[src/rtl/parser_input_arbiter.sv]
// Packet-granular round-robin arbiter sharing the parser receive port among NUM_SRC sources.
// Holds the grant until the owner's last word is accepted; keeps per-source packet counts and a length error flag.
module parser_input_arbiter #(
  parameter int unsigned NUM_SRC   = 4,
  parameter int unsigned MAX_WORDS = 12
) (
  input  logic                    clk,
  input  logic                    reset_b,
  input  logic [NUM_SRC*32-1:0]   src_data,
  input  logic [NUM_SRC-1:0]      src_val,
  input  logic [NUM_SRC-1:0]      src_last,
  output logic [NUM_SRC-1:0]      src_ready,
  output logic [31:0]             dataIn,
  output logic                    dataIn_val,
  output logic                    dataIN_last,
  input  logic                    dataIn_ready,
  output logic                    grant_valid,
  output logic [2:0]              grant_idx,
  output logic                    pkt_done,
  output logic [NUM_SRC*16-1:0]   pkt_count,
  output logic                    len_err
);

  localparam int unsigned WORD_W = 32;
  localparam int unsigned IDX_W  = 3;
  localparam int unsigned CNT_W  = 16;
  localparam int unsigned WCNT_W = $clog2(MAX_WORDS + 2);

  typedef enum logic [0:0] {
    ST_IDLE   = 1'b0,
    ST_LOCKED = 1'b1
  } state_e;

  state_e                         state_q, state_d;
  logic [IDX_W-1:0]               grant_idx_q, grant_idx_d;
  logic [IDX_W-1:0]               last_grant_q, last_grant_d;
  logic                           grant_valid_q, grant_valid_d;
  logic [WCNT_W-1:0]              wcnt_q, wcnt_d;
  logic                           pkt_done_q, pkt_done_d;
  logic                           len_err_q, len_err_d;
  logic [NUM_SRC-1:0][CNT_W-1:0]  pkt_count_q, pkt_count_d;

  logic [WORD_W-1:0]              sel_data;
  logic                           sel_val;
  logic                           sel_last;
  logic                           beat;
  logic                           rr_found;
  logic [IDX_W-1:0]               rr_idx;

  // Word, valid and last of the currently granted source
  always_comb begin
    sel_data = '0;
    sel_val  = 1'b0;
    sel_last = 1'b0;
    for (int unsigned k = 0; k < NUM_SRC; k++) begin
      if (grant_idx_q == IDX_W'(k)) begin
        sel_data = src_data[k*WORD_W +: WORD_W];
        sel_val  = src_val[k];
        sel_last = src_last[k];
      end
    end
  end

  // Round-robin pick: first requester above last_grant, otherwise first requester from index 0
  always_comb begin
    rr_found = 1'b0;
    rr_idx   = '0;
    for (int unsigned k = 0; k < NUM_SRC; k++) begin
      if (!rr_found && src_val[k] && (IDX_W'(k) > last_grant_q)) begin
        rr_found = 1'b1;
        rr_idx   = IDX_W'(k);
      end
    end
    for (int unsigned k = 0; k < NUM_SRC; k++) begin
      if (!rr_found && src_val[k]) begin
        rr_found = 1'b1;
        rr_idx   = IDX_W'(k);
      end
    end
  end

  assign beat = (state_q == ST_LOCKED) && sel_val && dataIn_ready;

  // State register
  always_ff @(posedge clk or negedge reset_b) begin
    if (!reset_b) begin
      state_q <= ST_IDLE;
    end else begin
      state_q <= state_d;
    end
  end

  // Next-state and datapath update
  always_comb begin
    state_d       = state_q;
    grant_idx_d   = grant_idx_q;
    last_grant_d  = last_grant_q;
    grant_valid_d = grant_valid_q;
    wcnt_d        = wcnt_q;
    pkt_done_d    = 1'b0;
    len_err_d     = len_err_q;
    pkt_count_d   = pkt_count_q;
    case (state_q)
      ST_IDLE: begin
        if (rr_found) begin
          grant_idx_d   = rr_idx;
          grant_valid_d = 1'b1;
          wcnt_d        = '0;
          state_d       = ST_LOCKED;
        end
      end
      ST_LOCKED: begin
        if (beat) begin
          // A word beyond MAX_WORDS flags the packet but is still forwarded
          if (wcnt_q >= WCNT_W'(MAX_WORDS)) begin
            len_err_d = 1'b1;
          end
          if (wcnt_q != WCNT_W'(MAX_WORDS + 1)) begin
            wcnt_d = wcnt_q + WCNT_W'(1);
          end
          if (sel_last) begin
            pkt_done_d    = 1'b1;
            last_grant_d  = grant_idx_q;
            grant_valid_d = 1'b0;
            state_d       = ST_IDLE;
            for (int unsigned k = 0; k < NUM_SRC; k++) begin
              if (grant_idx_q == IDX_W'(k)) begin
                pkt_count_d[k] = pkt_count_q[k] + CNT_W'(1);
              end
            end
          end
        end
      end
      default: state_d = ST_IDLE;
    endcase
  end

  // Datapath registers
  always_ff @(posedge clk or negedge reset_b) begin
    if (!reset_b) begin
      grant_idx_q   <= '0;
      last_grant_q  <= IDX_W'(NUM_SRC - 1);
      grant_valid_q <= 1'b0;
      wcnt_q        <= '0;
      pkt_done_q    <= 1'b0;
      len_err_q     <= 1'b0;
      pkt_count_q   <= '0;
    end else begin
      grant_idx_q   <= grant_idx_d;
      last_grant_q  <= last_grant_d;
      grant_valid_q <= grant_valid_d;
      wcnt_q        <= wcnt_d;
      pkt_done_q    <= pkt_done_d;
      len_err_q     <= len_err_d;
      pkt_count_q   <= pkt_count_d;
    end
  end

  // Zero-latency pass-through of the owner's stream while locked
  always_comb begin
    dataIn      = '0;
    dataIn_val  = 1'b0;
    dataIN_last = 1'b0;
    src_ready   = '0;
    if (state_q == ST_LOCKED) begin
      dataIn      = sel_data;
      dataIn_val  = sel_val;
      dataIN_last = sel_last && sel_val;
      for (int unsigned k = 0; k < NUM_SRC; k++) begin
        if (grant_idx_q == IDX_W'(k)) begin
          src_ready[k] = dataIn_ready;
        end
      end
    end
  end

  assign grant_valid = grant_valid_q;
  assign grant_idx   = grant_idx_q;
  assign pkt_done    = pkt_done_q;
  assign len_err     = len_err_q;
  assign pkt_count   = pkt_count_q;

endmodule
[config.mk]
export PLATFORM = asap7
export DESIGN_NAME = parser_input_arbiter
export DESIGN_NICKNAME = d
export VERILOG_FILES = /design/src/rtl/parser_input_arbiter.sv
export SDC_FILE = /design/constraint.sdc
export NUM_CORES = 1
export LEC_CHECK = 0
export CAP_MARGIN = 0
export CELL_PAD_IN_SITES_DETAIL_PLACEMENT = 1
export CELL_PAD_IN_SITES_GLOBAL_PLACEMENT = 1
export CORE_MARGIN = 1.2
export CORE_UTILIZATION = 48
export CORNER = TC
export DETAILED_ROUTE_END_ITERATION = 6
export DONT_BUFFER_PORTS = 1
export GPL_ROUTABILITY_DRIVEN = 0
export PLACE_DENSITY_LB_ADDON = 0.1
export SYNTH_ARGS = -nofsm -noshare
export SYNTH_HDL_FRONTEND = slang
export SYNTH_SLANG_ARGS = --single-unit
[constraint.sdc]
# times in ps, capacitances in fF
create_clock -name clk -period 420 [get_ports clk]
set_input_delay 42 -clock clk [delete_from_list [all_inputs] [get_ports clk]]
set_output_delay 42 -clock clk [all_outputs]
set_load 1 [all_outputs]
==> flow_summary.toml, run 1 <==
[setup_path]
cp.arrival_ps = 345
r2r_start = "grant_idx[0]$_DFFE_PN0P_"
worst_r2r_path_depth = 6
endpoint_kind = "primary output"
rrSetupSlack_ps = 34
path_class = "reg -> out"
cp-start-kind = "flip-flop"
r2r-end = "pkt_count[47]$_DFFE_PN0P_"
worstPathMaxFanout = 64
crit_required_ps = 378

[power]
power_density_nw_per_um2 = 12220
switchingPower_w = 0.0004352
combPwrFrac_pct = 58.8
p_int_w = 0.0005962
power_frac_clock_pct = 14.7
ir_drop_mv = 3.405
seqPwrFrac_pct = 26.5
swShare_pct = 42.19
p_leak_nw = 57.03

[run_status]
status = "complete, no violations"

[job]
max-cap-violations = 0

[drt]
ant_nets = 0
dr_total_vias = 5776
drc = 0
drt-total-wl_um = 2028
drt_iter0_markers = 140
firstDrtPassIters = 4
vias_per_cell = 7.511
route.detailed.wl_per_inst_um = 2.637

[sta]
slew_violations = 0
max_freq_mhz = 2587
rsz0062_at_grt = "false"
setup_violations = 0
finalCritPeriodShare_pct = 92.03
slew_headroom_pct = 52.84
finalHoldViolCount = 0
min_period_ps = 386.5
finalClockSkew_ps = 3.940
fin_tns_setup_ps = 0
worst_pin_slew_ps = 150.9

[final_layout]
instances_no_fill = 769
layout_commonest_cell = "INVx1"
fin_util_pct = 53.56
syn_to_final_growth_pct = 7.781
insertedDiodeCount = 0
final_area_um2 = 84.42
drive_gt1_share_pct = 34.12
num-fill-cells = 1126
final_cell_mix = "INVx1, DFFASRHQNx1, TIEHIx1"
final_nets = 811

[floorplan]
ioPinCount = 247
rows = 46
die-area_um2 = 230.2
fp.dieH_um = 15.17
die_w_um = 15.17
core-area_um2 = 157.6
start_util_pct = 49.69

[synth]
yosys.area_share.simple_pct = 25.73
yosysTopAreaCell = "DFFASRHQNx1"
synth_top_area_share_pct = 36.78
syn_area_um2 = 78.32
yosysUniqueCellTypes = 26
synthesis.instances = 612
ys_seq_elements = 76
syn_area_per_cell_um2 = 0.1280
ys_top_cells_by_area = "DFFASRHQNx1, XNOR2x2, AND2x2"
synth_warnings = 1
ys_seq_area_share_pct = 36.78
synthXorXnorAreaFrac_pct = 10.93
synth_compound_area_share_pct = 17.48
synth_comb_area_leader = "simple AND/OR/NAND/NOR gates"
synth_fa_ha_area_share_pct = 0

[clock_tree]
clock_path_buffers = 2
cts_root_buf = "BUFx4"
clk_pin_slew_worst_paths_ps = 23
h-tree-depth = 3
tritoncts = "built"
cts_buffers = 9
clk-insertion-delay-late_ps = 65
cts_sinks = 76

[worst_hold_path]
hold_path_depth = 3
hold_path_class = "in -> reg"
hold_end = "grant_idx[1]$_DFFE_PN0P_"
min_from = "src_val[0]"

[placed_design]
place_hpwl_um = 1570
dpl.cell_count = 748
io_buffers = 0
placed_cell_area_um2 = 82.03

[global_route]
grt_use_total_pct = 10.44
grt_max_degree = 77
grt_pass1_wl_um = 3046
overflow = 0
first_global_vias = 5606
-- sequential cells by signal (all words and copies together), names as in the netlist --
| name | cells |
|---|---|
| pkt_done | 1 |
| len_err | 1 |
| state_q | 1 |
| grant_valid | 1 |
| wcnt_q | 4 |
| last_grant_q | 2 |
| grant_idx | 2 |
| pkt_count | 64 |
-- Yosys cell counts --
library cell	n
TIEHIx1	1
AND2x2	70
BUFx3	4
OR4x1	41
AND4x1	1
AO21x1	70
AOI22x1	2
OR3x1	39
NOR2x1	5
OA211x2	39
BUFx2	34
TIELOx1	1
BUFx6f	2
XNOR2x1	4
NOR3x1	2
AOI21x1	6
OAI21x1	13
INVx2	1
OR2x2	36
INVx1	88
XNOR2x2	49
AND3x1	2
DFFASRHQNx1	76
OA21x2	5
NAND2x1	7
OR5x1	14
-- per-stage QoR --
| stage | power, W | hold WS, ps | setup WS (ps) |
|---|---|---|---|
| final | 0.001031 | 7.434 | 33.46 |
| after global routing | 0.001078 | 3.287 | 15.12 |
| after CTS | 0.001038 | 4.022 | 33.44 |
| after detailed placement | 0.0008796 | 22.56 | 55.59 |
| after global placement | 0.0008704 | 22.35 | 61.84 |
| after floorplan | 0.0008367 | 15.33 | 89.03 |
-- cells by family (layout without fill, tap and decap cells) --
kind of cell	count (synthesis)	count (layout)
flops	76	76
other cells	2	77
simple gates	217	217
xor+xnor	53	53
compound gates	135	135
buf+inv	129	119
-- worst max-delay path, cell delays in order, from the launching register on --
cell and delay (ps):
DFFASRHQNx1 76, BUFx3 64, AND2x2 45, AO21x1 22, OR2x2 23, OA211x2 37
-- power groups by stage --
stage | clock network (W) | logic (W) | registers, W
2_1_floorplan | 0 | 0.000568 | 0.000269
3_3_place_gp | 0 | 0.000589 | 0.000282
3_5_place_dp | 0 | 0.000596 | 0.000284
4_1_cts | 0.000154 | 0.000611 | 0.000274
5_1_grt | 0.000161 | 0.000639 | 0.000278
6_report | 0.000152 | 0.000606 | 0.000274
-- worst max path at each step --
stage                        startpoint                         to  slack, ps  cells past startpoint
2_1_floorplan  grant_idx[1]$_DFFE_PN0P_  pkt_count[63]$_DFFE_PN0P_         89                      7
3_3_place_gp   grant_idx[1]$_DFFE_PN0P_  pkt_count[19]$_DFFE_PN0P_         62                      6
3_5_place_dp   grant_idx[1]$_DFFE_PN0P_   pkt_count[5]$_DFFE_PN0P_         56                      6
4_1_cts        grant_idx[0]$_DFFE_PN0P_                dataIN_last         33                      5
5_1_grt        grant_idx[1]$_DFFE_PN0P_                 dataIn[23]         15                      5
6_report       grant_idx[1]$_DFFE_PN0P_                 dataIn[27]         33                      5
-- what timing repair did --
action / 4_1_cts / 5_1_grt
hold endpoints to repair: 76 / 3
endpoints found under the setup margin: 32 / 0
hold buffers: 2 / 1
setup buffers: 2 / 0
-- area by class of cell --
cell class	count	area, um^2	area share [%]
Clock buffer	14	1.720	2.038
Clock inverter	2	0.1750	0.2073
Inverter	89	3.922	4.646
Multi-Input combinational cell	405	42.40	50.22
Sequential cell	76	28.81	34.13
Tap cell	92	2.683	3.178
Tie cell	77	3.368	3.990
Timing Repair Buffer	14	1.341	1.589
-- metal layers --
metal	GRT usage [%]	wire length (um)	up-vias
M7	0	0	-
M6	0	0	0
M5	5.247	215	2
M4	6.891	297	175
M3	19.29	885	452
M2	20.39	629	3058
M1	-	-	2089
Note: power is estimated with default switching activity, not from simulation.
==> run 2, diff against run 1 <==
==> constraint.sdc (replaced) <==
# times in ps, capacitances in fF
create_clock -name clk -period 420 [get_ports clk]
set_input_delay 0 -clock clk [delete_from_list [all_inputs] [get_ports clk]]
set_output_delay 0 -clock clk [all_outputs]
set_load 1 [all_outputs]
==> flow_summary.toml, run 2 (same netlist as run 1, synthesis figures left out) <==
[run_status]
status = "complete, no violations"

[floorplan]
ioPinCount = 247
start_util_pct = 49.69
fp.dieH_um = 15.17
die_w_um = 15.17
die-area_um2 = 230.2
core-area_um2 = 157.6
rows = 46

[sta]
min_period_ps = 408.1
slew_headroom_pct = 47.43
finalHoldViolCount = 0
worst_pin_slew_ps = 168.2
setup_violations = 0
slew_violations = 0
hold_ws_ps = 5.964
fin_tns_setup_ps = 0
max_freq_mhz = 2450
finalCritPeriodShare_pct = 97.17
rsz0062_at_grt = "false"
finalClockSkew_ps = 4.770

[drt]
wl_m2_um = 659
wl_m4_um = 287
dr_wl_m3_um = 906
drt_iter0_markers = 144
firstDrtPassIters = 3
vias_per_cell = 7.508
dr_total_vias = 5864
route.detailed.wl_per_inst_um = 2.636
drc = 0
drt-total-wl_um = 2059
ant_nets = 0

[final_layout]
final_area_um2 = 85.29
syn_to_final_growth_pct = 8.898
layout_commonest_cell = "INVx1"
largest_register_ffs = 64
drive_gt1_share_pct = 35.27
final_cell_mix = "INVx1, DFFASRHQNx1, TIEHIx1"
insertedDiodeCount = 0
final_nets = 823

[setup_path]
worstPathMaxFanout = 68
path_class = "reg -> reg"
crit_path_top_delay_cell = "DFFASRHQNx1"
cp.arrival_ps = 455
endpoint_kind = "flip-flop"
rrSetupSlack_ps = 12
crit_required_ps = 467
crit_chain = "NAND2x1, OA211x2, OR4x1, BUFx6f, OR5x1, XNOR2x2"
path_delay_family = "simple AND/OR/NAND/NOR gates"
critPathBufInv = 1
critPathMaxStageDelay_ps = 112
cp-start-kind = "flip-flop"

[power]
ir_drop_mv = 3.404
power_density_nw_per_um2 = 12170
p_leak_nw = 57.99

[job]
max-cap-violations = 0

[clock_tree]
cts_hold_buf = 17
clk_pin_slew_worst_paths_ps = 24
postCtsSetupRepairBufs = 0
clk-insertion-delay-late_ps = 64
h-tree-depth = 3
clock_path_buffers = 2
cts_buffers = 9
tritoncts = "built"
cts_sinks = 76
cts_root_buf = "BUFx4"

[global_route]
grt_pass1_wl_um = 3064
first_global_vias = 5786
overflow = 0
grt_use_total_pct = 10.46
grt_max_degree = 77

[worst_hold_path]
hold_path_class = "in -> async"

[placed_design]
io_buffers = 0
placed_cell_area_um2 = 82.03
place_hpwl_um = 1569
## run 2: cell count changes in the layout (fill, tap and decap cells not counted), sizes merged
cell / before / now
BUF: 28 / 40
## run 2: report_power, final
part / total, W / switching (W) / internal, W
registers: 0.000279 / 0.0000515 / 0.000228
clock network: 0.000148 / 0.0000752 / 0.0000733
logic: 0.000610 / 0.000313 / 0.000297
total: 0.00104 / 0.000440 / 0.000598
## run 2: layout make-up
cell class                      instances  area (um^2)
Clock buffer                           14        1.648
Clock inverter                          2       0.1750
Multi-Input combinational cell        405        42.40
Tie cell                               77        3.368
Sequential cell                        76        28.81
Inverter                               89        3.922
Timing Repair Buffer                   26        2.289
Tap cell                               92        2.683
Fill cell                            1171        72.32
## run 2: path summary, 6_finish.rpt
| path | startpoint | to | cells after the start |
|---|---|---|---|
| worst min-delay path | reset_b | pkt_count[61]$_DFFE_PN0P_ | 5 |
| worst max register to register | grant_idx[1]$_DFFE_PN0P_ | pkt_count[47]$_DFFE_PN0P_ | 6 |
| worst max-delay path | grant_idx[1]$_DFFE_PN0P_ | pkt_count[47]$_DFFE_PN0P_ | 6 |
| max in group asynchronous | reset_b | last_grant_q[1]$_DFFE_PN1P_ | 5 |
| min in group clk | src_val[3] | grant_valid$_DFFE_PN0P_ | 4 |
| worst min register to register | len_err$_DFFE_PN0P_ | len_err$_DFFE_PN0P_ | 1 |
## run 2: metal layers
metal / vias to the layer above / track usage [%] / share of wire (%)
M3: 432 / 19.94 / 44
M1: 2115 / - / -
M7: - / 0 / 0
M4: 174 / 6.324 / 14
M6: 0 / 0 / 0
M2: 3143 / 20.41 / 32
M5: 0 / 5.068 / 10
## run 2: worst min-delay path: stages
cell	delay [ps]
BUFx2	13
BUFx2	16
BUFx2	16
BUFx8	20
BUFx8	40
## run 2: stage by stage
step | cells | utilization, % | total power (W) | setup slack (ps)
after floorplan | 687 | - | 0.0008367 | 89.03
after global placement | 748 | 52.04 | 0.0008707 | 62.41
after detailed placement | 748 | 52.04 | 0.0008797 | 53.76
after CTS | 781 | 54.12 | 0.001043 | 30.62
after global routing | 781 | 54.12 | 0.001082 | 7.649
final | 781 | 54.12 | 0.001038 | 11.90
==> run 3, diff against run 2 <==
==> config.mk (replaced) <==
export PLATFORM = asap7
export DESIGN_NAME = parser_input_arbiter
export DESIGN_NICKNAME = d
export VERILOG_FILES = /design/src/rtl/parser_input_arbiter.sv
export SDC_FILE = /design/constraint.sdc
export NUM_CORES = 1
export LEC_CHECK = 0
export CAP_MARGIN = 0
export CORE_MARGIN = 1.2
export CORE_UTILIZATION = 55
export CORNER = TC
export CTS_CLUSTER_SIZE = 28
export DETAILED_ROUTE_END_ITERATION = 6
export DONT_BUFFER_PORTS = 1
export GPL_ROUTABILITY_DRIVEN = 0
export PLACE_DENSITY = 0.73
export SYNTH_ARGS = -nofsm -noshare
export SYNTH_HDL_FRONTEND = slang
export SYNTH_SLANG_ARGS = --single-unit
==> flow_summary.toml, run 3 (same netlist as run 1, synthesis figures left out) <==
[floorplan]
core-area_um2 = 137.9
die_w_um = 14.33
ioPinCount = 247
rows = 43
die-area_um2 = 205.4
start_util_pct = 56.79
fp.dieH_um = 14.33

[power]
switchingPower_w = 0.0004351
seqPwrFrac_pct = 27.9
power_density_nw_per_um2 = 11960
swShare_pct = 42.90
ir_drop_mv = 4.879
p_leak_nw = 57.58
combPwrFrac_pct = 58.8
p_int_w = 0.0005791
power_frac_clock_pct = 13.3

[setup_path]
critPathMaxStageDelay_ps = 109
worstPathMaxFanout = 64
cp-start-kind = "flip-flop"
path_class = "reg -> out"
crit_path_top_delay_cell = "DFFASRHQNx1"
worst_r2r_path_depth = 6
r2r-end = "pkt_count[47]$_DFFE_PN0P_"
rrSetupSlack_ps = 23
cp.arrival_ps = 397
crit_chain = "BUFx3, AND2x2, AO21x1, OR2x2, OA211x2"
r2r_start = "grant_idx[0]$_DFFE_PN0P_"
endpoint_kind = "primary output"
critical_path.startpoint = "grant_idx[1]$_DFFE_PN0P_"
crit_required_ps = 420

[final_layout]
insertedDiodeCount = 0
largest_register_ffs = 64
final_area_um2 = 84.83
instances_no_fill = 774
layout_commonest_cell = "INVx1"
final_cell_mix = "INVx1, DFFASRHQNx1, TIEHIx1"
final_nets = 822
syn_to_final_growth_pct = 8.302
drive_gt1_share_pct = 35.17

[global_route]
overflow = 0
grt_pass1_wl_um = 2879
grt_use_total_pct = 10.76
grt_max_degree = 77
first_global_vias = 5458

[placed_design]
placed_cell_area_um2 = 81.76
dpl.cell_count = 741
io_buffers = 0
place_hpwl_um = 1444

[drt]
firstDrtPassIters = 4
drt_iter0_markers = 173
ant_nets = 0
vias_per_cell = 7.694
drc = 0
dr_total_vias = 5955
route.detailed.wl_per_inst_um = 2.428
drt-total-wl_um = 1879

[clock_tree]
clk-insertion-delay-late_ps = 64
cts_buffers = 9
clk_pin_slew_worst_paths_ps = 24
h-tree-depth = 3
tritoncts = "built"
clock_path_buffers = 2
cts_sinks = 76
cts_root_buf = "BUFx4"

[sta]
finalCritPeriodShare_pct = 94.61
min_period_ps = 397.4
finalHoldViolCount = 0
worst_pin_slew_ps = 152.9
slew_violations = 0
slew_headroom_pct = 52.23
max_freq_mhz = 2517
rsz0062_at_grt = "false"
fin_tns_setup_ps = 0
finalClockSkew_ps = 4.099
setup_violations = 0

[worst_hold_path]
min_from = "dataIn_ready"
hold_path_class = "in -> reg"
hold_end = "pkt_count[48]$_DFFE_PN0P_"
hold_path_depth = 5

[run_status]
status = "complete, no violations"

[job]
max-cap-violations = 0
run 3: changes by cell type in the layout (fill, tap and decap cells not counted):
cell,delta
INVx4,+2
BUFx10,-1
BUFx2,-1
BUFx3,-1
BUFx8,-1
INVx3,+1
run 3: area by class of cell:
type	instances	area [um^2]
inverter	89	3.922
tie	77	3.368
clock buffer	11	1.196
tap	86	2.508
fill	762	53.10
clock inverter	5	0.4228
timing repair buffer	25	2.202
sequential	76	28.81
multi-input combinational	405	42.40
run 3: what timing repair did:
action | in CTS | in global routing
hold buffers | 17 | 0
setup buffers | 0 | 0
hold endpoints to repair | 85 | 0
run 3: through the flow:
stage	worst slack [ps]	power (W)	utilization (%)	hold WS, ps
after floorplan	89.03	0.0008367	-	-26.67
after global routing	13.56	0.001058	61.50	2.315
after detailed placement	57.91	0.0008686	59.28	-19.18
final	22.63	0.001014	61.50	2.762
after global placement	65.59	0.0008618	59.28	-19.22
after CTS	29.51	0.001018	61.50	0.1189
run 3: worst max path at each step:
| stage | slack, ps | endpoint |
|---|---|---|
| after global placement | 66 | pkt_count[5]$_DFFE_PN0P_ |
| after CTS | 30 | dataIn[22] |
| final | 23 | dataIn[20] |
| after floorplan | 89 | pkt_count[63]$_DFFE_PN0P_ |
| after detailed placement | 58 | pkt_count[8]$_DFFE_PN0P_ |
| after global routing | 14 | dataIn[20] |
run 3: power by group through the flow:
stage                     clock, W  sequential (W)  combinational (W)
after floorplan                  0        0.000269           0.000568
after global placement           0        0.000285           0.000576
after detailed placement         0        0.000287           0.000581
after CTS                 0.000138        0.000282           0.000598
after global routing      0.000145        0.000286           0.000627
final                     0.000135        0.000283           0.000597
run 3: critical path: cells and delay by family, from the launching register on:
kind,cells,cell delay (ps)
buffers and inverters,1,70
AOI/OAI and AO/OA,2,59
and+or+nand+nor,2,72
DFF,1,109
run 3: per-layer routing:
metal  up-vias  global-route usage (%)  wire length, um
M1        2114                       -                -
M2        3130                   21.88              591
M3         527                   19.89              827
M4         184                   6.254              280
M5           0                   5.397              180
M6           0                       0                0
M7           -                       0                0
